File: src/rtl/core_pkg.sv
// Shared definitions for the ARMv8 pipeline control blocks.
package core_pkg;

  localparam logic [4:0] XZR = 5'd31;

  typedef enum logic [0:0] {
    RUN      = 1'b0,
    LU_STALL = 1'b1
  } hz_state_e;

endpackage

File: src/rtl/perf_counter.sv
// Wrapping event counter; a clear wins over an increment in the same cycle.
module perf_counter #(
  parameter int CNT_W = 32
) (
  input  logic             clk_i,
  input  logic             rst_ni,
  input  logic             inc_i,
  input  logic             clr_i,
  output logic [CNT_W-1:0] cnt_o
);

  logic [CNT_W-1:0] cnt_q, cnt_d;

  always_comb begin
    cnt_d = cnt_q;
    if (clr_i) begin
      cnt_d = '0;
    end else if (inc_i) begin
      cnt_d = cnt_q + CNT_W'(1);
    end
  end

  always_ff @(posedge clk_i or negedge rst_ni) begin
    if (!rst_ni) begin
      cnt_q <= '0;
    end else begin
      cnt_q <= cnt_d;
    end
  end

  assign cnt_o = cnt_q;

endmodule

File: src/rtl/id_hazard_ctrl.sv
// ID-stage sequencing: load-use stalls, MEM-stage branch flushes and
// data-memory freezes, with stall/freeze/flush event counters.
module id_hazard_ctrl
  import core_pkg::*;
#(
  parameter int LOAD_STALL = 1,
  parameter int CNT_W      = 32
) (
  input  logic             clock,
  input  logic             reset,
  input  logic [4:0]       if_id_rn,
  input  logic [4:0]       if_id_rm,
  input  logic             uses_rn,
  input  logic             uses_rm,
  input  logic             id_ex_memread,
  input  logic [4:0]       id_ex_rd,
  input  logic             branch_taken,
  input  logic             mem_busy,
  input  logic             cnt_clear,
  output logic             pc_write,
  output logic             if_id_write,
  output logic             if_id_flush,
  output logic             id_ex_bubble,
  output logic             ex_mem_flush,
  output logic             pipe_freeze,
  output logic [CNT_W-1:0] stall_cnt,
  output logic [CNT_W-1:0] freeze_cnt,
  output logic [CNT_W-1:0] flush_cnt
);

  localparam logic [2:0] STALL_EXTRA = 3'(LOAD_STALL - 1);

  hz_state_e  state_q, state_d;
  logic [2:0] rem_q, rem_d;
  logic       hazard;
  logic       inc_stall, inc_freeze, inc_flush;

  assign hazard = id_ex_memread && (id_ex_rd != XZR) &&
                  ((uses_rn && (if_id_rn == id_ex_rd)) ||
                   (uses_rm && (if_id_rm == id_ex_rd)));

  always_comb begin
    pc_write     = 1'b1;
    if_id_write  = 1'b1;
    if_id_flush  = 1'b0;
    id_ex_bubble = 1'b0;
    ex_mem_flush = 1'b0;
    pipe_freeze  = 1'b0;
    state_d      = state_q;
    rem_d        = rem_q;
    inc_stall    = 1'b0;
    inc_freeze   = 1'b0;
    inc_flush    = 1'b0;

    // Reset drives the outputs directly so they respond before any clock edge.
    if (!reset) begin
      pc_write     = 1'b0;
      if_id_write  = 1'b0;
      id_ex_bubble = 1'b1;
    end else if (mem_busy) begin
      pc_write    = 1'b0;
      if_id_write = 1'b0;
      pipe_freeze = 1'b1;
      inc_freeze  = 1'b1;
    end else if (branch_taken) begin
      if_id_write  = 1'b0;
      if_id_flush  = 1'b1;
      id_ex_bubble = 1'b1;
      ex_mem_flush = 1'b1;
      state_d      = RUN;
      rem_d        = '0;
      inc_flush    = 1'b1;
    end else if (state_q == LU_STALL) begin
      pc_write     = 1'b0;
      if_id_write  = 1'b0;
      id_ex_bubble = 1'b1;
      inc_stall    = 1'b1;
      if (rem_q <= 3'd1) begin
        state_d = RUN;
        rem_d   = '0;
      end else begin
        rem_d = rem_q - 3'd1;
      end
    end else if (hazard) begin
      pc_write     = 1'b0;
      if_id_write  = 1'b0;
      id_ex_bubble = 1'b1;
      inc_stall    = 1'b1;
      if (LOAD_STALL > 1) begin
        state_d = LU_STALL;
        rem_d   = STALL_EXTRA;
      end
    end
  end

  always_ff @(posedge clock or negedge reset) begin
    if (!reset) begin
      state_q <= RUN;
      rem_q   <= '0;
    end else begin
      state_q <= state_d;
      rem_q   <= rem_d;
    end
  end

  perf_counter #(.CNT_W(CNT_W)) u_stall_cnt (
    .clk_i  (clock),
    .rst_ni (reset),
    .inc_i  (inc_stall),
    .clr_i  (cnt_clear),
    .cnt_o  (stall_cnt)
  );

  perf_counter #(.CNT_W(CNT_W)) u_freeze_cnt (
    .clk_i  (clock),
    .rst_ni (reset),
    .inc_i  (inc_freeze),
    .clr_i  (cnt_clear),
    .cnt_o  (freeze_cnt)
  );

  perf_counter #(.CNT_W(CNT_W)) u_flush_cnt (
    .clk_i  (clock),
    .rst_ni (reset),
    .inc_i  (inc_flush),
    .clr_i  (cnt_clear),
    .cnt_o  (flush_cnt)
  );

endmodule

File: config.mk
export PLATFORM = ihp-sg13g2
export DESIGN_NAME = id_hazard_ctrl
export DESIGN_NICKNAME = d
export VERILOG_FILES = /design/src/rtl/core_pkg.sv /design/src/rtl/perf_counter.sv /design/src/rtl/id_hazard_ctrl.sv
export SDC_FILE = /design/constraint.sdc
export NUM_CORES = 1
export LEC_CHECK = 0
export ABC_AREA = 1
export BUFFER_PORTS_ARGS = -buffer_cell sg13g2_buf_2
export CORE_MARGIN = 20
export CORE_UTILIZATION = 25
export CTS_CLUSTER_DIAMETER = 200
export CTS_CLUSTER_SIZE = 4
export DETAILED_ROUTE_END_ITERATION = 6
export SETUP_SLACK_MARGIN = 0.4
export SKIP_CTS_REPAIR_TIMING = 1
export SYNTH_ARGS = -nofsm -noshare
export SYNTH_HDL_FRONTEND = slang
export SYNTH_SLANG_ARGS = --single-unit
File: constraint.sdc
create_clock -name clock -period 3.1 [get_ports clock]
set_input_delay 0.155 -clock clock [delete_from_list [all_inputs] [get_ports clock]]
set_output_delay 0.155 -clock clock [all_outputs]
set_load 0.02 [all_outputs]
==> impl_metrics.csv, run 1 <==
group,metric,value,unit
global_routing,grt_pass1_vias,4503,
placed_design,gp_congestion,0.5130,
floorplan,die_h,229.0,microns
sta,setup_tns,0,ns
run_status,status,"complete, but fails checks",
sta,fin_skew,0.002578,ns
routing,wl_per_cell,26.51,microns
setup_path,worstReg2RegStart,"u_stall_cnt.cnt_o[1]",
floorplan,rows,49,
cells_and_area,syn_to_final_growth,24.40,%
placed_design,hpwlAfterDp,16510,microns
setup_path,cp_top_family,"simple AND/OR/NAND/NOR gates",
setup_path,r2r_cells,14,
clock_tree,cts_max_level,4,
setup_path,arrival,2.63,ns
clock_tree,path_clk_slew,0.03,ns
yosys,ys_ff_latch,100,
clock_tree,clkLatencyLatePin,0.30,ns
yosys,syn_inst,598,
setup_path,cpPeakStageDelay,0.31,ns
routing,wl_metal3,9516,microns
floorplan,initial_core_util,0.2556,
power_and_ir_drop,powerDensity,274.1,nW/um^2
cells_and_area,diodes,0,
floorplan,die_x,229.0,microns
global_routing,grtUsageTotal,0.05313,
yosys,ys_types,26,
routing,remaining_drc_errors,0,
setup_path,reg2reg_slack,0.65,ns
floorplan,tap_cells,0,
setup_path,critPathLaunch,"u_stall_cnt.cnt_o[1]",
sta,rsz0062_at_grt,"false",
cells_and_area,multiInputGateArea,3453,sq um
sta,timing.fmax,407.7,MHz
setup_path,crit_cells,14,
cells_and_area,final_common_cell,"buf_2",
setup_path,critPathCapture,"u_stall_cnt.cnt_o[31]",
yosys,syn_area,8932,sq um
setup_path,end_kind,"flip-flop",
routing,antenna_left,0,
setup_path,crit_path_max_fanout,4,
clock_tree,cts_buffer_depth,2,
setup_path,slowest_stage,"nor3_1",
setup_path,worstReg2RegEnd,"u_stall_cnt.cnt_o[31]",
placed_design,preCtsSetupSlack,0.4532,ns
routing,drt_iter0_markers,143,
power_and_ir_drop,ir_drop,3784,uV
sta,drv_fanout,1,
clock_tree,cts_sinks,100,
cells_and_area,nets,794,
clock_tree,tritoncts,"done",
cells_and_area,seqCellArea,4899,sq um
sta,hold_viol,0,
sta,setup_viol,0,
routing,totalWireLength,20710,microns
power_and_ir_drop,p_total,3.045,mW
power_and_ir_drop,leakage,1530,nW
sta,finalMaxSlewViolations,0,
sta,worst_slack,0.6473,ns
clock_tree,clk_root_buffer_cell,"buf_8",
sta,tightestPinTransition,0.3424,ns
sta,post-route-min-period,2.453,ns
placed_design,port_buffers,124,
routing,wl_metal2,10990,microns
run_status,failed_checks,"fanout limit",
floorplan,core,34940,sq um
floorplan,ios,125,
cells_and_area,num-fill-cells,2361,
setup_path,cpMostUsedCell,"nand4_1",
cells_and_area,final_cell_mix,"buf_2, nor2_1, inv_1",
global_routing,grt_antenna_before_repair,0,
clock_tree,cts_buffers,17,
setup_path,crit_chain,"nand2_1, nor2b_1, nand4_1, nor3_1, nand4_1, buf_2, nor3_2, nand4_1, nor3_2, nand4_1, nor3_2, nand3_1, nor2b_1, nor2_1",
global_routing,grt_first_pass_wirelength,31530,microns
routing,metal4_length,196,microns
sta,fin_crit_sh,0.7912,
routing,topRoutingLayerUsed,"Metal4",
global_routing,grt_max_degree,17,
flow_run,max_cap_viol_count,0,
yosys,yosysWarnings,1,
yosys,syn_avg_cell_area,14.94,sq um
routing,viasPerCell,5.650,
global_routing,grt_overflow,0,
sta,relSlewSlack,0.8635,
setup_path,critPathKind,"flip-flop to flip-flop",
worst_hold_path,hold_class,"primary input to flip-flop",
setup_path,crit_buf_inv,1,
yosys,syn-num-nets,621,
routing,vias,4413,
setup_path,start_kind,"flip-flop",
cells_and_area,drive_gt1_frac,0.2049,
yosys,ys_seq_area_frac,0.5484,
routing,dr.pass1.iters,4,
floorplan,die_area,52450,sq um
setup_path,crit_required,3.28,ns
[layout make-up]
class / instances / share of cell area
sequential: 100 / 0.4409
clock inverter: 12 / 0.005879
inverter: 94 / 0.04605
multi-input combinational: 392 / 0.3107
timing repair buffer: 166 / 0.1290
clock buffer: 17 / 0.06744
[routing by layer]
metal | vias to the layer above | track usage
Metal3 | 54 | 0.08759
Metal2 | 1966 | 0.1292
Metal5 | - | 0
Metal1 | 2393 | -
Metal4 | 0 | 0
[registers in the layout, indices dropped and copies added (netlist names)]
signal / flops
rem_q: 3
state_q: 1
u_flush_cnt.cnt_o: 32
u_freeze_cnt.cnt_o: 32
u_stall_cnt.cnt_o: 32
[cells by family (layout without fill, tap and decap cells)]
kind of cell              after synthesis  after routing  share of synthesized area
xor gates and xnor gates                5              5                   0.008125
and+or+nand+nor                       362            362                     0.3492
buffers and inverters                 106            289                    0.06703
DFF                                   100            100                     0.5484
AOI/OAI and AO/OA                      25             25                    0.02722
[synth_stat cells]
cell type    n  area share
and4_1       1      0.0016
a21oi_1     14       0.014
inv_1       94       0.057
and3_1       4      0.0057
nand2_1     53       0.043
nor2b_2      2      0.0028
xor2_1       4      0.0065
nor4_1       2      0.0024
nor3_1     102        0.10
o21ai_1      7      0.0071
a21o_1       1      0.0014
nand4_1     24       0.029
nand2b_2     1      0.0016
nor2_1     120       0.098
buf_1       12      0.0098
nand2_2      1      0.0012
a22oi_1      1      0.0012
nor3_2       9       0.016
dfrbpq_1   100        0.55
nand2b_1     1      0.0010
and2_1       2      0.0020
nand3_1     18       0.018
nor2_2       1      0.0012
a221oi_1     2      0.0033
nor2b_1     21       0.021
xnor2_1      1      0.0016
[power breakdown]
group	internal [mW]	total, mW	switching [mW]
combinational	0.0274	0.0851	0.0576
sequential	1.75	1.76	0.00449
clock	0.784	1.20	0.415
total	2.57	3.05	0.477
[worst reg2reg max path: cells and delay by family, from the launching register on]
family	cells	stage delay [ns]
simple gates	13	2.02
flops	1	0.20
buf+inv	1	0.13
[how the worst min path moves through the flow]
stage,startpoint,to,cells past startpoint
global placement,rem_q[2],rem_q[2],2
detailed placement,rem_q[2],rem_q[2],2
finish,cnt_clear,u_stall_cnt.cnt_o[21],2
CTS,cnt_clear,u_stall_cnt.cnt_o[21],2
floorplan,reset,rem_q[0],0
global route,cnt_clear,u_stall_cnt.cnt_o[21],2
[per-stage QoR]
step,utilization,hold WS [ns],cell area [sq um],cells
after floorplan,-,0.2490,8932,598
after CTS,0.3149,0.05162,11000,769
final,0.3180,0.06549,11110,781
after detailed placement,0.2916,0.2694,10190,740
after global routing,0.3180,0.05665,11110,781
after global placement,0.2916,0.2689,10190,740
Power figures use the tool's default switching activity.
==> run 2, diff against run 1 <==
==> constraint.sdc (replaced) <==
create_clock -name clock -period 2.2 [get_ports clock]
set_input_delay 0.11 -clock clock [delete_from_list [all_inputs] [get_ports clock]]
set_output_delay 0.11 -clock clock [all_outputs]
set_load 0.02 [all_outputs]
==> run 2 against run 1 <==
The run still ends with fanout limit unresolved. First-iteration DRC count rose by 4.2%. Critical path depth rose by 1. Worst setup slack worse by 0.55 ns. Clock power is 40% higher. Wire length up 4.4%. Register-to-register slack worse by 0.55 ns. Power up 41%. Largest power group unchanged.
==> impl_metrics.csv, run 2 (synthesis results as in run 1) <==
group,metric,value,unit
sta,finalMaxSlewViolations,0,
floorplan,die_x,229.0,microns
setup_path,arrival,2.28,ns
routing,metal4_length,108,microns
routing,totalWireLength,21610,microns
global_routing,grt_antenna_before_repair,0,
power_and_ir_drop,powerDensity,354.8,nW/um^2
placed_design,hpwlAfterDp,16590,microns
global_routing,grtUsagemetal3,0.08581,
cells_and_area,final_cell_mix,"buf_2, buf_1, inv_1, nor2_1, dfrbpq_1",
sta,setup_viol,0,
clock_tree,cts_buffers,17,
routing,vias,4644,
sta,relSlewSlack,0.8985,
floorplan,die_h,229.0,microns
sta,hold_viol,0,
global_routing,grt_overflow,0,
clock_tree,clkLatencyLatePin,0.30,ns
setup_path,slowest_stage,"nor3_2",
routing,antenna_left,0,
routing,wl_per_cell,25.54,microns
setup_path,cpMostUsedCell,"nand4_1",
sta,timing.fmax,475.5,MHz
run_status,status,"complete, but fails checks",
cells_and_area,final_common_cell,"buf_2",
routing,drt_iter0_markers,149,
floorplan,ios,125,
setup_path,crit_buf_inv,1,
global_routing,use_metal2,0.1289,
floorplan,tap_cells,0,
setup_path,start_kind,"flip-flop",
setup_path,crit_path_max_fanout,5,
routing,dr.pass1.iters,4,
clock_tree,path_clk_slew,0.03,ns
placed_design,preCtsSetupSlack,-0.05970,ns
global_routing,grt_util_metal4,0,
setup_path,crit_chain,"nand3_1, nor3_2, nand4_1, nor3_1, nand4_1, nor3_2, nand4_1, nor3_2, buf_1, nand4_1, nor3_2, nand3_1, nand2b_1, nand4_1, nand2_1",
floorplan,rows,49,
floorplan,die_area,52450,sq um
clock_tree,cts_max_level,4,
sta,fin_crit_sh,0.9559,
routing,viasPerCell,5.489,
sta,worst_slack,0.09711,ns
cells_and_area,drive_gt1_frac,0.3286,
sta,fin_skew,0.006000,ns
setup_path,crit_required,2.38,ns
global_routing,gr-max-usage-layer,"Metal2",
cells_and_area,final_cells,846,
cells_and_area,diodes,0,
clock_tree,clk_root_buffer_cell,"buf_8",
placed_design,dp.cells,759,
cells_and_area,syn_to_final_growth,35.30,%
run_status,failed_checks,"fanout limit",
cells_and_area,nets,859,
sta,whs,0.01480,ns
worst_hold_path,min_delay_path_depth,2,
sta,tightestPinTransition,0.2546,ns
power_and_ir_drop,leakage,1486,nW
setup_path,end_kind,"flip-flop",
clock_tree,cts_sinks,100,
floorplan,initial_core_util,0.2556,
flow_run,max_cap_viol_count,0,
global_routing,grt_pass1_vias,4568,
setup_path,r2r_cells,15,
placed_design,port_buffers,124,
worst_hold_path,hold_class,"primary input to flip-flop",
floorplan,core,34940,sq um
power_and_ir_drop,ir_drop,9990,uV
global_routing,grt_first_pass_wirelength,31150,microns
routing,remaining_drc_errors,0,
global_routing,grt_max_degree,17,
clock_tree,tritoncts,"done",
sta,post-route-min-period,2.103,ns
sta,drv_fanout,1,
placed_design,gp_congestion,0.5003,
global_routing,grtUsageTotal,0.05255,
setup_path,cpPeakStageDelay,0.20,ns
clock_tree,cts_buffer_depth,2,
routing,wl_metal3,9302,microns
cells_and_area,num-fill-cells,2281,
setup_path,cp_top_family,"simple AND/OR/NAND/NOR gates",
routing,wl_metal2,12200,microns
setup_path,critPathKind,"flip-flop to flip-flop",
setup_path,crit_cells,15,
sta,rsz0062_at_grt,"true",
## run 2: changes by cell type in the layout (fill, tap and decap cells not counted), moves of 8 or more
cell,delta
nand2_2,+16
dfrbpq_1,-10
nor3_1,-32
inv_1,-14
inv_2,+12
nor2_1,-27
dfrbpq_2,+10
buf_1,+54
nand2_1,-16
nor2_2,+27
buf_2,+10
nor2b_1,-8
nor3_2,+32
nor2b_2,+8
## run 2: final cells by class
class,count,area [sq um],share of cell area
clock inverters,12,65.32,0.005405
clock buffers,17,749.3,0.06200
repair buffers,231,1940,0.1605
flip-flops and latches,100,4917,0.4068
inverters,94,544.3,0.04504
multi-input cells,392,3870,0.3202
## run 2: power breakdown
part / internal (mW) / switching, mW
Clock: 1.11 / 0.575
Sequential: 2.47 / 0.00601
Combinational: 0.0404 / 0.0857
## run 2: worst paths after layout
kind | end | slack (ns) | startpoint
max in group asynchronous | u_stall_cnt.cnt_o[1] | 1.21 | reset
max reg2reg | u_flush_cnt.cnt_o[31] | 0.1 | u_flush_cnt.cnt_o[2]
max | u_flush_cnt.cnt_o[31] | 0.1 | u_flush_cnt.cnt_o[2]
min reg2reg | rem_q[2] | 0.27 | rem_q[2]
min | u_stall_cnt.cnt_o[10] | 0.01 | cnt_clear
min in group asynchronous | u_stall_cnt.cnt_o[7] | 0.22 | reset
## run 2: per-stage QoR
step | power [mW] | TNS, ns | cell area, sq um | util
2_1_floorplan | 2.555 | 0 | 9050 | -
3_3_place_gp | 2.627 | -0.01029 | 10440 | 0.2989
3_5_place_dp | 2.629 | -0.1104 | 10440 | 0.2989
4_1_cts | 4.331 | -0.2072 | 11260 | 0.3222
5_1_grt | 4.409 | -0.4146 | 12090 | 0.3459
6_report | 4.287 | 0 | 12090 | 0.3459
## run 2: routing by layer
metal,share of wire,vias up
Metal5,0,-
Metal4,0.0050,0
Metal2,0.56,2088
Metal3,0.43,30
Metal1,-,2526
